File: config.mk
export PLATFORM = ihp-sg13g2
export DESIGN_NAME = fp_ieee754_pack
export DESIGN_NICKNAME = d
export VERILOG_FILES = /design/src/rtl/fp_ieee754_pack.sv
export SDC_FILE = /design/constraint.sdc
export NUM_CORES = 1
export LEC_CHECK = 0
export CORE_AREA = 18 18 174 177
export DETAILED_ROUTE_END_ITERATION = 10
export DIE_AREA = 0 0 192 195
export DONT_BUFFER_PORTS = 1
export PLACE_DENSITY_LB_ADDON = 0.3
export SLEW_MARGIN = 20
export SYNTH_ARGS = -nofsm -noshare
export SYNTH_HDL_FRONTEND = slang
export SYNTH_SLANG_ARGS = --single-unit
File: constraint.sdc
create_clock -name CLK -period 1.7 [get_ports CLK]
set_clock_uncertainty 0.1 [all_clocks]
set_input_delay 0.17 -clock CLK [delete_from_list [all_inputs] [get_ports CLK]]
set_output_delay 0.17 -clock CLK [all_outputs]
set_load 0.01 [all_outputs]
File: src/rtl/fp_ieee754_pack.sv
// Packs an unpacked float (sign, unbiased exponent, mantissa with guard/sticky) into
// IEEE754 {sign, exp, frac}: iterative normalisation, round-to-nearest-even, subnormals
// and specials. Optional FP_PACK_FLAGS_EN adds OUT_FLAGS = {overflow, underflow, inexact}.
module fp_ieee754_pack #(
  parameter int NX = 8,
  parameter int NM = 23
) (
  input  logic                 CLK,
  input  logic                 RST,
  input  logic                 IN_VALID,
  output logic                 IN_READY,
  input  logic                 IN_SIGN,
  input  logic signed [NX+1:0] IN_EXP,
  input  logic [NM+3:0]        IN_MANT,
  input  logic                 IN_ZERO,
  input  logic                 IN_INF,
  input  logic                 IN_NAN,
  output logic                 OUT_VALID,
  input  logic                 OUT_READY,
  output logic [NX+NM:0]       OUT_VALUE
`ifdef FP_PACK_FLAGS_EN
  ,
  output logic [2:0]           OUT_FLAGS
`endif
);

  localparam int EW   = NX + 2;
  localparam int MW   = NM + 4;
  localparam int BIAS = (1 << (NX - 1)) - 1;
  localparam logic signed [EW-1:0] EMIN     = EW'(1 - BIAS);
  localparam logic signed [EW:0]   EXP_MAXB = (EW+1)'((1 << NX) - 1);

  typedef enum logic [1:0] {S_IDLE, S_NORM, S_ROUND, S_DONE} state_t;

  state_t                state_q, state_d;
  logic                  sign_q, sign_d;
  logic signed [EW-1:0]  exp_q, exp_d;
  logic [MW-1:0]         mant_q, mant_d;
  logic [NX+NM:0]        val_q, val_d;
`ifdef FP_PACK_FLAGS_EN
  logic [2:0]            flg_q, flg_d;
  logic                  inexact;
`endif

  // Rounding datapath, evaluated from the normalised register contents.
  logic                  rnd_up, rnd_carry;
  logic [NM+1:0]         mant_r;
  logic [NM:0]           mant_s;
  logic signed [EW:0]    exp_b;
  logic                  ovf;

  assign rnd_up    = mant_q[1] & (mant_q[0] | mant_q[2]);
  assign mant_r    = mant_q[MW-1:2] + {{(NM+1){1'b0}}, rnd_up};
  assign rnd_carry = mant_r[NM+1];
  assign mant_s    = rnd_carry ? mant_r[NM+1:1] : mant_r[NM:0];
  assign exp_b     = $signed({exp_q[EW-1], exp_q}) + $signed((EW+1)'(BIAS))
                   + $signed({{EW{1'b0}}, rnd_carry});
  assign ovf       = exp_b >= EXP_MAXB;
`ifdef FP_PACK_FLAGS_EN
  assign inexact   = mant_q[1] | mant_q[0];
  assign OUT_FLAGS = flg_q;
`endif

  assign IN_READY  = (state_q == S_IDLE);
  assign OUT_VALID = (state_q == S_DONE);
  assign OUT_VALUE = val_q;

  always_comb begin
    state_d = state_q;
    sign_d  = sign_q;
    exp_d   = exp_q;
    mant_d  = mant_q;
    val_d   = val_q;
`ifdef FP_PACK_FLAGS_EN
    flg_d   = flg_q;
`endif
    case (state_q)
      S_IDLE: begin
        if (IN_VALID) begin
          sign_d  = IN_SIGN;
          exp_d   = IN_EXP;
          mant_d  = IN_MANT;
          state_d = S_DONE;
`ifdef FP_PACK_FLAGS_EN
          flg_d   = '0;
`endif
          if (IN_NAN)
            val_d = {IN_SIGN, {NX{1'b1}}, 1'b1, {(NM-1){1'b0}}};
          else if (IN_INF)
            val_d = {IN_SIGN, {NX{1'b1}}, {NM{1'b0}}};
          else if (IN_ZERO || IN_MANT == '0)
            val_d = {IN_SIGN, {(NX+NM){1'b0}}};
          else
            state_d = S_NORM;
        end
      end
      S_NORM: begin
        // Right shifts fold both guard and sticky into the new sticky bit.
        if (mant_q[MW-1] || (exp_q < EMIN && mant_q != '0)) begin
          mant_d = {1'b0, mant_q[MW-1:2], mant_q[1] | mant_q[0]};
          exp_d  = exp_q + 1'b1;
        end else if (!mant_q[MW-2] && mant_q != '0 && exp_q > EMIN) begin
          mant_d = {mant_q[MW-2:0], 1'b0};
          exp_d  = exp_q - 1'b1;
        end else begin
          state_d = S_ROUND;
        end
      end
      S_ROUND: begin
        state_d = S_DONE;
        if (ovf)
          val_d = {sign_q, {NX{1'b1}}, {NM{1'b0}}};
        else if (mant_s[NM])
          val_d = {sign_q, exp_b[NX-1:0], mant_s[NM-1:0]};
        else
          val_d = {sign_q, {NX{1'b0}}, mant_s[NM-1:0]};
`ifdef FP_PACK_FLAGS_EN
        flg_d = {ovf, inexact & ~ovf & ~mant_s[NM], inexact | ovf};
`endif
      end
      S_DONE: begin
        if (OUT_READY) state_d = S_IDLE;
      end
      default: state_d = S_IDLE;
    endcase
  end

  always_ff @(posedge CLK or posedge RST) begin
    if (RST) begin
      state_q <= S_IDLE;
      sign_q  <= 1'b0;
      exp_q   <= '0;
      mant_q  <= '0;
      val_q   <= '0;
`ifdef FP_PACK_FLAGS_EN
      flg_q   <= '0;
`endif
    end else begin
      state_q <= state_d;
      sign_q  <= sign_d;
      exp_q   <= exp_d;
      mant_q  <= mant_d;
      val_q   <= val_d;
`ifdef FP_PACK_FLAGS_EN
      flg_q   <= flg_d;
`endif
    end
  end

endmodule

### After elaboration in Yosys (flattened, before gate mapping)

Index checks and enable logic that the tools add are counted.

| word-level totals | value |
|---|---|
| register bits after elaboration | 72 |
| latch bits | 0 |
| bits in writable memories | 0 |
| bits in read-only memories | 0 |
| input bits | 45 |
| output and inout port bits | 34 |
| word-level logic and storage cells | 64 |
| memories | 0 |

| cells by class | value |
|---|---|
| $add $sub $neg | 5 |
| multipliers | 0 |
| divide/modulo/power cells | 0 |
| order comparisons | 3 |
| equal/unequal tests | 9 |
| shifts and indexed selects | 0 |
| multiplexer cells | 24 |
| bitwise gates (word level) | 3 |
| reduce and logical (&&, ||, !) cells | 15 |

Operators with widths:

| cell | count |
|---|---|
| two-way mux 32 bit | 4 |
| two-way mux 27 bit | 3 |
| one-hot mux 32 bit (2 select lines) | 1 |
| two-way mux 31 bit | 2 |
| one-hot mux 27 bit (2 select lines) | 1 |
| two-way mux 10 bit | 3 |
| zero test 27 bit | 1 |
| nonzero test 27 bit | 1 |
| adder 25 x 1 -> 25 bit | 1 |
| two-way mux 24 bit | 1 |
| one-hot mux 10 bit (2 select lines) | 1 |
| two-way mux 2 bit | 7 |
| adder 10 x 8 -> 11 bit, second input constant | 1 |
| adder 11 x 2 -> 11 bit | 1 |
| greater-or-equal comparator 11 x 9 -> 1 bit, second input constant | 1 |
| adder 10 x 1 -> 10 bit, second input constant | 1 |
| greater-than comparator 10 x 8 -> 1 bit, second input constant | 1 |
| less-than comparator 10 x 8 -> 1 bit, second input constant | 1 |
| subtractor 10 x 1 -> 10 bit, second input constant | 1 |
| one-hot mux 2 bit (4 select lines) | 1 |
| inequality test 2 bit, second input constant | 3 |
| AND reduction 3 bit | 2 |
| == test 2 bit, second input constant | 2 |
| inequality test 4 x 1 -> 1 bit, second input constant | 1 |
| 12 further kinds | 17 |

### Depth between registers and ports, before layout

Gate-level depths: netlist of run 1.

| logic depth | value |
|---|---|
| depth in word-level cells | 7 |
| mapped depth | 12 |
| depth with buffers taken out | 7 |

### Worst setup path after synthesis of run 1

Ideal clock, no wire load.

| path | value |
|---|---|
| kind | register -> register |
| from | register mant_q[1] |
| to | register val_q[14], in the netlist OUT_VALUE[14] |
| library setup time | 0.117 ns |
| arrival time | 1.584 ns |
| data required time | 1.483 ns |
| path slack | -0.102 ns |
| cell stages (with the launch flop) | 13 |
| path buffers | 5 |
| clock period less this slack | 1.802 ns |
| cell sequence | dfrbpq_1 > buf_8 > and4_1 > buf_8 > nand3_1 > buf_2 > nor4_2 > xnor2_1 > a21o_1 > buf_8 > buf_8 > nor4_1 > a21o_1 |

| on the way | value |
|---|---|
| word-level cells in the longest chain between the ends | 6 |
| elaborated cells between the ends (all ways) | 8 |
| those cells by class | 2 x add/sub; 1 x order compare; 4 x mux; 1 x bitwise |

Ends and longest elaborated chain:

| what | line | RTL |
|---|---|---|
| from (decl) | 38 | `logic [MW-1:0] mant_q, mant_d;` |
| from (signal assigned) | 142 | `mant_q <= mant_d;` |
| AND 1 bit (*) | 52 | `assign rnd_up = mant_q[1] & (mant_q[0] \| mant_q[2]);` |
| adder 25 x 1 -> 25 bit (*) | 53 | `assign mant_r = mant_q[MW-1:2] + {{(NM+1){1'b0}}, rnd_up};` |
| adder 11 x 2 -> 11 bit / two-way mux 24 bit (equally long branches) | 57, 55 |  |
| greater-or-equal comparator 11 x 9 -> 1 bit / two-way mux 31 bit (equally long branches) | 58, 113 |  |
| two-way mux 31 bit (*) | 111 | `if (ovf)` |
| one-hot mux 32 bit (2 select lines) (*) | 77 | `case (state_q)` |
| to (signal assigned) | 143 | `val_q <= val_d;` |
| to (decl) | 39 | `logic [NX+NM:0] val_q, val_d;` |

Mark *: on every way between the ends. The rest lies on a longest branch, timed or not.
A chain may end at the register's enable or synchronous reset.

### Worst setup path after layout of run 1

| path | value |
|---|---|
| from | register mant_q[9] |
| to | register exp_q[7] |

| on the way | value |
|---|---|
| word-level cells in the longest chain between the ends | 5 |
| elaborated cells between the ends (all ways) | 9 |
| those cells by class | 1 x eq/ne; 2 x mux; 6 x reduce/logical |

Ends and longest elaborated chain:

| what | line | RTL |
|---|---|---|
| nonzero test 27 bit (*) | 99, 102 |  |
| logical AND 1 bit (on tied branches) | 99, 102 |  |
| logical OR 1 bit / logical AND 1 bit (equally long branches) | 99, 102 |  |
| inequality test 3 bit (no source line) / two-way mux 10 bit (equally long branches) | n/a |  |
| AND reduction 3 bit (no source line) / one-hot mux 10 bit (2 select lines) (equally long branches) | n/a |  |
| to (signal assigned) | 141 | `exp_q <= exp_d;` |
| to (decl) | 37 | `logic signed [EW-1:0] exp_q, exp_d;` |

Marks and branches as above.

==> metrics, run 1 <==
outcome=finished, violations left; failing checks=fanout limit, setup timing; H-Tree Level Count=4; WL Metal3=10.72 mm; PwrDens=975.3 mW/mm2; WL/cell=26.84 um; antenna cells=0; fillcell total=1,406; Clock power frac=0.169; register area share after synthesis=0.3709; Metal4 WL=786 um; Clock Latency Late Sink=0.30 ns; vias in the first global route=5,518; #FFs+latches synth=72; Slew @ Worst Pin=0.2739 ns; post-DP HPWL=17.99 mm; fraction of layout cells with a size suffix above 1=0.1363; gp weighted congestion=0.5196; Hold/Removal Path Class=input pin to flop; via count=5,388; Initial Utilization=0.3945; crit path cell chain=nor4_2, and4_1, a221oi_1, a221oi_1, buf_2, nand2_2, buf_4, buf_8, buf_4, o21ai_1, a22oi_1; Net Sw Frac=0.3444; CTS root buf=buf_8; max-fanout violation count=1; fin crit share=1.032; number of max-cap violations=0; die extent in x=192 um; Top delay family on crit path=compound AO/OA/AOI/OAI gates; Longest Clk Path Bufs=2; Area Overhead vs Synth=29.57%; synth unique cells=33; worst r2r src=mant_q[9]$_DFFE_PP0P_; WP data arrival=1.82 ns; first-pass GRT wire length=35.73 mm; post-route ant nets=0; CP max FO=8; Leak Pwr=822.9 nW; fin util=0.5112; # DRC=0; Die ar.=0.03744 mm2; RSZ-0062 raised after global routing=yes; FP Rows=41; Setup Viol. Count Final=17; hold path start=IN_MANT[8]; Logic pwr share=0.502; Slew Limit Fails=0; Worst Hold Path EP=mant_q[8]$_DFFE_PP0P_; antenna violations before repair=0; Synth Cell Area=0.009509 mm2; clock sink count=72; YS warnings=1; VDD IR max=10,490 uV; CP Class=flop to flop; Critical Path Max Stage Delay=0.23 ns; crit path launch type=flop; WP buf/inv=4; drt total wl=22.84 mm; DP Worst Slack=-0.07215 ns; port bufs=0; Final Hold Viols=0; CTS clk-pin slew, worst paths=0.03 ns; Syn Area/Cell=14.17 um2; TritonCTS Buffers=17; # nets final=890; largest net degree at the start of global routing=17; DR vias/cell=6.331; Pre-Repair DR Iteration Count=4; Pint=7.877 mW; Req. time, crit path=1.77 ns; die height=195 um; DRT Metal2 WL=11.31 mm; R2R cell count=11; RR Endpoint=exp_q[7]$_DFFE_PP0P_; core area=0.02410 mm2; CTS tree=done; syn_nets=716; cell count of the worst hold path=2; Sequential Power Share=0.329; Worst Setup End Kind=flop; relative slew slack=0.8908; flop2flop setup slack=-0.06 ns; Taps Inserted=0; GRT overflow=0; Final Critical Period=1.755 ns; Net Switching=4.139 mW; Starting DRT DRC Count=351; Post-Synthesis Cells=671; setup slack after layout=-0.05524 ns; gr usage total=0.08121; io pins=79; Max Clk Rate=569.7 MHz; critical path's slowest cell=a221oi_1
## synth_stat cells (all sizes together)
cell    number  share of area
a21o        21          0.028
a21oi       24          0.023
a221oi       9          0.014
a22oi       17          0.019
and2        12          0.011
and3         2         0.0027
and4         5         0.0076
buf         75          0.082
dfrbpq      72           0.37
inv         17         0.0097
mux2        31          0.059
nand2       74          0.057
nand2b      10         0.0095
nand3       20          0.019
nand3b       5         0.0067
nand4       13          0.015
nor2        66          0.051
nor2b        9         0.0086
nor3        21          0.020
nor4        25          0.033
o21ai      106           0.10
or2          9         0.0086
or3          1         0.0013
or4          3         0.0046
xnor2       22          0.034
xor2         2         0.0031
## power by group through the flow
| stage | logic, mW | registers, mW | clock network [mW] |
|---|---|---|---|
| finish | 6.04 | 3.95 | 2.03 |
| global route | 6.62 | 4.04 | 2.13 |
| CTS | 5.34 | 3.95 | 2.06 |
| detailed placement | 5.19 | 3.95 | 0 |
| floorplan | 3.76 | 3.69 | 0 |
| global placement | 5.09 | 3.93 | 0 |
## cell families after synthesis
kind of cell	after synthesis	synth area share
AOI/OAI and AO/OA	177	0.1858
xor gates and xnor gates	24	0.03664
buffers and inverters	92	0.09159
DFF	72	0.3709
muxes	31	0.05915
and+or+nand+nor	275	0.2559
## how the worst max path moves through the flow
stage	startpoint	slack, ns	endpoint	cells past startpoint
6_report	mant_q[9]$_DFFE_PP0P_	-0.06	exp_q[7]$_DFFE_PP0P_	11
3_5_place_dp	mant_q[19]$_DFFE_PP0P_	-0.07	exp_q[4]$_DFFE_PP0P_	10
3_3_place_gp	mant_q[9]$_DFFE_PP0P_	-0.01	mant_q[1]$_DFFE_PP0P_	10
4_1_cts	exp_q[2]$_DFFE_PP0P_	0.0003	mant_q[8]$_DFFE_PP0P_	11
5_1_grt	mant_q[19]$_DFFE_PP0P_	-0.16	mant_q[13]$_DFFE_PP0P_	11
2_1_floorplan	mant_q[15]$_DFFE_PP0P_	-0.07	OUT_VALUE[0]$_DFFE_PP0P_	10
## cell type report
class                      instances  area (um2)  area share
timing repair buffer             230        2604      0.2113
sequential                        72        3553      0.2883
clock inverter                     8       43.55    0.003534
inverter                          17       94.35    0.007657
multi-input combinational        507        5278      0.4284
clock buffer                      17       749.3     0.06082
## metal layers
| metal | part of all wire | track usage | vias to the layer above |
|---|---|---|---|
| Metal1 | - | - | 2758 |
| Metal2 | 0.49 | 0.1903 | 2490 |
| Metal3 | 0.47 | 0.1387 | 138 |
| Metal4 | 0.034 | 0.0004651 | 2 |
| Metal5 | 0.0011 | 0 | - |
## registers in the layout, summed over array words and instances, names as in the netlist
signal     cells
sign_q         1
OUT_VALUE     32
state_q        2
exp_q         10
mant_q        27
## repair_timing
item                       in CTS  in global routing
setup buffers                   8                 21
hold buffers                   39                  1
setup endpoints to repair      31                 65
hold endpoints to repair       40                  1
pin swaps                       6                 32
cloned                          0                  0
gates resized for setup         8                 52
## through the flow
step                      power [mW]   TNS, ns  cells  area [um2]  hold WS, ns
after detailed placement       9.135    -1.267    757       10230       0.2068
after global routing           12.79    -4.680    851       12320     0.005994
final                          12.02   -0.4396    851       12320     0.006695
after global placement         9.022  -0.02908    757       10230       0.2081
after CTS                      11.35         0    829       11780    0.0004818
after floorplan                7.453   -0.4163    671        9566       0.1805
## cells in the final DEF, fill, tap and decap left out, types with 11 or more instances in the layout
cell type	instances
a21o_1	21
nor2_1	63
and2_1	11
nor3_1	16
dlygate4sd3_1	40
buf_2	27
nand2_1	71
nor4_1	11
nand3_1	20
dfrbpq_2	14
a21oi_1	22
buf_16	22
nor4_2	14
dfrbpq_1	58
o21ai_1	106
inv_1	24
xnor2_1	22
buf_1	134
mux2_1	31
buf_8	15
nand4_1	13
a22oi_1	17
(Power assumes the default switching activity.)
==> run 2: changes to the inputs <==
SETUP_SLACK_MARGIN = 0.4   (was default)
clock period = 1.5 ns   (was 1.7 ns; I/O delays follow)
==> metrics, run 2 (synthesis results as in run 1) <==
die extent in x=192 um; Net Sw Frac=0.3435; Slew Limit Fails=0; number of max-cap violations=0; io pins=79; hold path start=IN_VALID; Sequential Power Share=0.299; Area Overhead vs Synth=41.80%; vias in the first global route=5,830; port bufs=0; Req. time, crit path=1.57 ns; Final Hold Viols=0; WL/cell=27.00 um; Pre-Repair DR Iteration Count=5; die height=195 um; via count=5,711; CTS tree=done; fillcell total=1,295; max-fanout violation count=1; WP data arrival=1.82 ns; gr usage total=0.08629; H-Tree Level Count=4; outcome=finished, violations left; Taps Inserted=0; first-pass GRT wire length=37.92 mm; CTS root buf=buf_8; Setup Viol. Count Final=70; Clock power frac=0.155; Starting DRT DRC Count=380; most frequent cells in the layout=buf_1, o21ai_1, nand2_1; crit path launch type=flop; core area=0.02410 mm2; Leak Pwr=781.6 nW; Hold/Removal Path Class=input pin to flop; RSZ-0062 raised after global routing=yes; FP Rows=41; failing checks=fanout limit, setup timing; post-route ant nets=0; VDD IR max=18,440 uV; Net Switching=5.120 mW; number of flip-flops in the largest register=32; Min Hold Slack=0.004234 ns; GRT overflow=0; CP max FO=3; Pint=9.782 mW; Slew @ Worst Pin=0.2467 ns; clock sink count=72; relative slew slack=0.9016; post-cts hold buffer count=40; Die ar.=0.03744 mm2; fin crit share=1.168; Max Clk Rate=570.9 MHz; worst r2r src=mant_q[14]$_DFFE_PP0P_; most common cell after layout, fill and taps aside=buf_1; TritonCTS Buffers=17; Logic pwr share=0.545; Longest Clk Path Bufs=2; Initial Utilization=0.3945; # DRC=0; CP Launch Point=mant_q[14]$_DFFE_PP0P_; Final Total Pwr=14.90 mW; gp weighted congestion=0.5273; largest net degree at the start of global routing=17; PwrDens=1105 mW/mm2; Final Critical Period=1.752 ns; antenna cells=0; CP Class=flop to flop; # nets final=952; drt total wl=24.65 mm; CTS clk-pin slew, worst paths=0.03 ns; post-DP HPWL=18.68 mm; DR vias/cell=6.255; Worst Setup End Kind=flop; antenna violations before repair=0; Clock Latency Late Sink=0.31 ns; fraction of layout cells with a size suffix above 1=0.1928; setup slack after layout=-0.2516 ns
run 2: changes by cell type in the layout (fill, tap and decap cells not counted), moves of 3 or more:
cell	before	now
buf_8	15	37
buf_16	22	27
dfrbpq_2	14	11
nor2_2	3	16
nor4_1	11	6
a21oi_2	2	6
buf_1	134	161
nor3_1	16	12
buf_2	27	36
nor2_1	63	50
nor4_2	14	19
nor3_2	5	9
a21oi_1	22	18
dfrbpq_1	58	61
run 2: critical path, cell delays in order, from the launching register on:
cell and delay (ns):
dfrbpq_1 0.18, buf_1 0.07, nor4_2 0.13, and4_1 0.22, a221oi_1 0.12, buf_1 0.10, buf_2 0.08, nor2_2 0.10
buf_2 0.11, buf_8 0.07, a21oi_2 0.06, a221oi_1 0.21, a21oi_1 0.07
run 2: worst paths after layout:
check | endpoint | slack [ns] | cells after the start
worst max register to register | exp_q[9]$_DFFE_PP0P_ | -0.25 | 12
worst max-delay path | exp_q[9]$_DFFE_PP0P_ | -0.25 | 12
max in group asynchronous | exp_q[3]$_DFFE_PP0P_ | 0.54 | 4
worst min-delay path | state_q[0]$_DFFE_PP0P_ | 0.004 | 3
worst min register to register | OUT_VALUE[5]$_DFFE_PP0P_ | 0.21 | 2
min in group asynchronous | OUT_VALUE[18]$_DFFE_PP0P_ | 0.31 | 2
run 2: final cells by class:
cell class              instances  area (um2)  share of cell area
flip-flops and latches         72        3547              0.2631
clock buffers                  17       749.3             0.05557
repair buffers                292        3612              0.2679
multi-input cells             507        5438              0.4033
inverters                      17       94.35            0.006997
clock inverters                 8       43.55            0.003229
run 2: routing by layer:
layer / share of wire / routed length (um) / track usage / vias to the layer above
Metal1: - / - / - / 2889
Metal2: 0.50 / 12300 / 0.2044 / 2636
Metal3: 0.46 / 11360 / 0.1456 / 181
Metal4: 0.039 / 951 / 0.0004651 / 5
Metal5: 0.0018 / 45 / 0 / -
run 2: timing repair:
item | CTS | global route
pin swaps | 61 | 46
resized for setup | 94 | 36
hold endpoints to repair | 43 | 1
setup buffers | 30 | 16
setup endpoints to repair | 71 | 72
gates cloned | 0 | 0
run 2: power groups by stage:
stage | combinational (mW) | clock (mW) | sequential, mW
3_5_place_dp | 6.13 | 0 | 4.45
4_1_cts | 7.36 | 2.33 | 4.47
5_1_grt | 8.74 | 2.44 | 4.55
6_report | 8.13 | 2.31 | 4.46
2_1_floorplan | 4.55 | 0 | 4.19
3_3_place_gp | 5.95 | 0 | 4.43
run 2: stage by stage:
| step | worst slack [ns] | instance area (um2) | cells | utilization | setup TNS [ns] |
|---|---|---|---|---|---|
| 6_report | -0.2516 | 13480 | 913 | 0.5595 | -12.41 |
| 5_1_grt | -0.3381 | 13480 | 913 | 0.5595 | -17.08 |
| 2_1_floorplan | -0.2585 | 9781 | 671 | - | -7.011 |
| 4_1_cts | -0.1968 | 12990 | 897 | 0.5388 | -8.448 |
| 3_3_place_gp | -0.2558 | 10660 | 801 | 0.4421 | -11.76 |
| 3_5_place_dp | -0.4652 | 10660 | 802 | 0.4424 | -14.13 |
==> run 3: changes to the inputs <==
CELL_PAD_IN_SITES_DETAIL_PLACEMENT = 0   (was default)
CELL_PAD_IN_SITES_GLOBAL_PLACEMENT = 2   (was default)
CORE_AREA = 18 18 180 183   (was 18 18 174 177)
DIE_AREA = 0 0 198 201   (was 0 0 192 195)
==> metrics, run 3 (synthesis results as in run 1) <==
Clock Latency Late Sink=0.31 ns; Area Overhead vs Synth=36.23%; CTS clk-pin slew, worst paths=0.03 ns; number of flip-flops in the largest register=32; drt total wl=25.39 mm; Placed Cells=797; WP buf/inv=3; Net Sw Frac=0.3529; CP Class=flop to flop; vias in the first global route=5,848; Net Switching=4.885 mW; largest net degree at the start of global routing=17; # DRC=0; number of max-cap violations=0; port bufs=0; post-route ant nets=0; Die ar.=0.03980 mm2; Starting DRT DRC Count=329; antenna cells=0; crit-path most repeated cell=a221oi_1; CP max FO=7; max-fanout violation count=1; CTS tree=done; io pins=79; fin crit share=1.106; WL/cell=28.02 um; fin util=0.4927; Slew @ Worst Pin=0.2507 ns; most common cell after layout, fill and taps aside=buf_1; core area=0.02629 mm2; Req. time, crit path=1.56 ns; Final Hold Viols=1; most frequent cells in the layout=buf_1, o21ai_1, nand2_1; DR vias/cell=6.149; die height=201 um; crit path launch type=flop; die extent in x=198 um; gp weighted congestion=0.5361; GRT overflow=0; setup_tns=-6.905 ns; failing checks=hold timing, fanout limit, setup timing; Max Clk Rate=603.0 MHz; clock sink count=72; critical path's slowest cell=and4_1; Finished Layout Cells=906; CTS root buf=buf_8; crit path cell chain=nor4_2, and4_1, a221oi_1, a221oi_1, buf_1, and2_2, buf_8, buf_16, a221oi_1, a21oi_1; Final Critical Period=1.658 ns; WP data arrival=1.72 ns; VDD IR max=39,380 uV; Setup Viol. Count Final=70; post-cts hold buffer count=41; Slew Limit Fails=0; Initial Utilization=0.3617; gr usage total=0.08671; Worst Setup End Kind=flop; outcome=finished, violations left; Hold/Removal Path Class=input pin to flop; Pint=8.955 mW; Logic pwr share=0.512; setup slack after layout=-0.1584 ns; post-DP HPWL=19.86 mm; RSZ-0062 raised after global routing=yes; Clock power frac=0.166; antenna violations before repair=0; first-pass GRT wire length=39.10 mm; FP Rows=43; TritonCTS Buffers=17; H-Tree Level Count=4; Top delay family on crit path=simple AND/OR/NAND/NOR gates; relative slew slack=0.9000; fraction of layout cells with a size suffix above 1=0.1843; Critical Path Max Stage Delay=0.23 ns; Pre-Repair DR Iteration Count=4; via count=5,571; PwrDens=1068 mW/mm2; Taps Inserted=0; Leak Pwr=922.7 nW; # nets final=945; Longest Clk Path Bufs=2; Min Hold Slack=-0.01093 ns; Sequential Power Share=0.322
==> run 3: metal layers <==
layer | GRT usage | routed length, um | vias up | share of wire
Metal5 | 0 | 0 | - | 0
Metal3 | 0.1515 | 12490 | 96 | 0.49
Metal4 | 0.0002268 | 505 | 0 | 0.020
Metal1 | - | - | 2872 | -
Metal2 | 0.2003 | 12390 | 2603 | 0.49
==> run 3: final cells by class <==
type | instances | area [um2]
Timing Repair Buffer | 285 | 3101
Sequential cell | 72 | 3554
Clock inverter | 8 | 43.55
Inverter | 17 | 94.35
Fill cell | 1565 | 13340
Multi-Input combinational cell | 507 | 5412
Clock buffer | 17 | 749.3
==> run 3: path summary, 6_finish.rpt <==
check | from | end | slack, ns | cells after the start
max in group asynchronous | RST | mant_q[17]$_DFFE_PP0P_ | 0.49 | 4
setup reg to reg | mant_q[15]$_DFFE_PP0P_ | exp_q[9]$_DFFE_PP0P_ | -0.16 | 10
setup / recovery | mant_q[15]$_DFFE_PP0P_ | exp_q[9]$_DFFE_PP0P_ | -0.16 | 10
min in group asynchronous | RST | OUT_VALUE[11]$_DFFE_PP0P_ | 0.34 | 2
hold reg to reg | OUT_VALUE[5]$_DFFE_PP0P_ | OUT_VALUE[5]$_DFFE_PP0P_ | 0.22 | 2
hold / removal | IN_VALID | state_q[0]$_DFFE_PP0P_ | -0.01 | 3
==> run 3: what timing repair did <==
action | CTS | global route
setup buffers | 27 | 16
endpoints found under the hold margin | 43 | 1
pin swaps | 51 | 38
resized for setup | 69 | 32
endpoints found under the setup margin | 72 | 74
==> run 3: per-stage QoR <==
stage	setup slack [ns]	power, mW	area (um2)	hold slack (ns)
2_1_floorplan	-0.2585	8.736	9781	0.1805
3_3_place_gp	-0.2693	10.33	10590	0.1860
3_5_place_dp	-0.2441	10.43	10590	0.1857
4_1_cts	-0.1594	13.59	12700	-0.02235
5_1_grt	-0.2568	14.78	12950	-0.05111
6_report	-0.1584	13.84	12950	-0.01093
==> run 3: worst reg2reg max path, stage by stage, from the launching register on <==
cell and delay, ns:
dfrbpq_2 0.19, nor4_2 0.14, and4_1 0.23, a221oi_1 0.12, a221oi_1 0.20, buf_1 0.11
and2_2 0.12, buf_8 0.10, buf_16 0.08, a221oi_1 0.04, a21oi_1 0.10
==> run 3: power groups by stage <==
stage / logic (mW) / registers (mW) / clock network, mW
2_1_floorplan: 4.55 / 4.19 / 0
3_3_place_gp: 5.92 / 4.42 / 0
3_5_place_dp: 6.00 / 4.43 / 0
4_1_cts: 6.80 / 4.46 / 2.33
5_1_grt: 7.81 / 4.54 / 2.42
6_report: 7.09 / 4.46 / 2.29
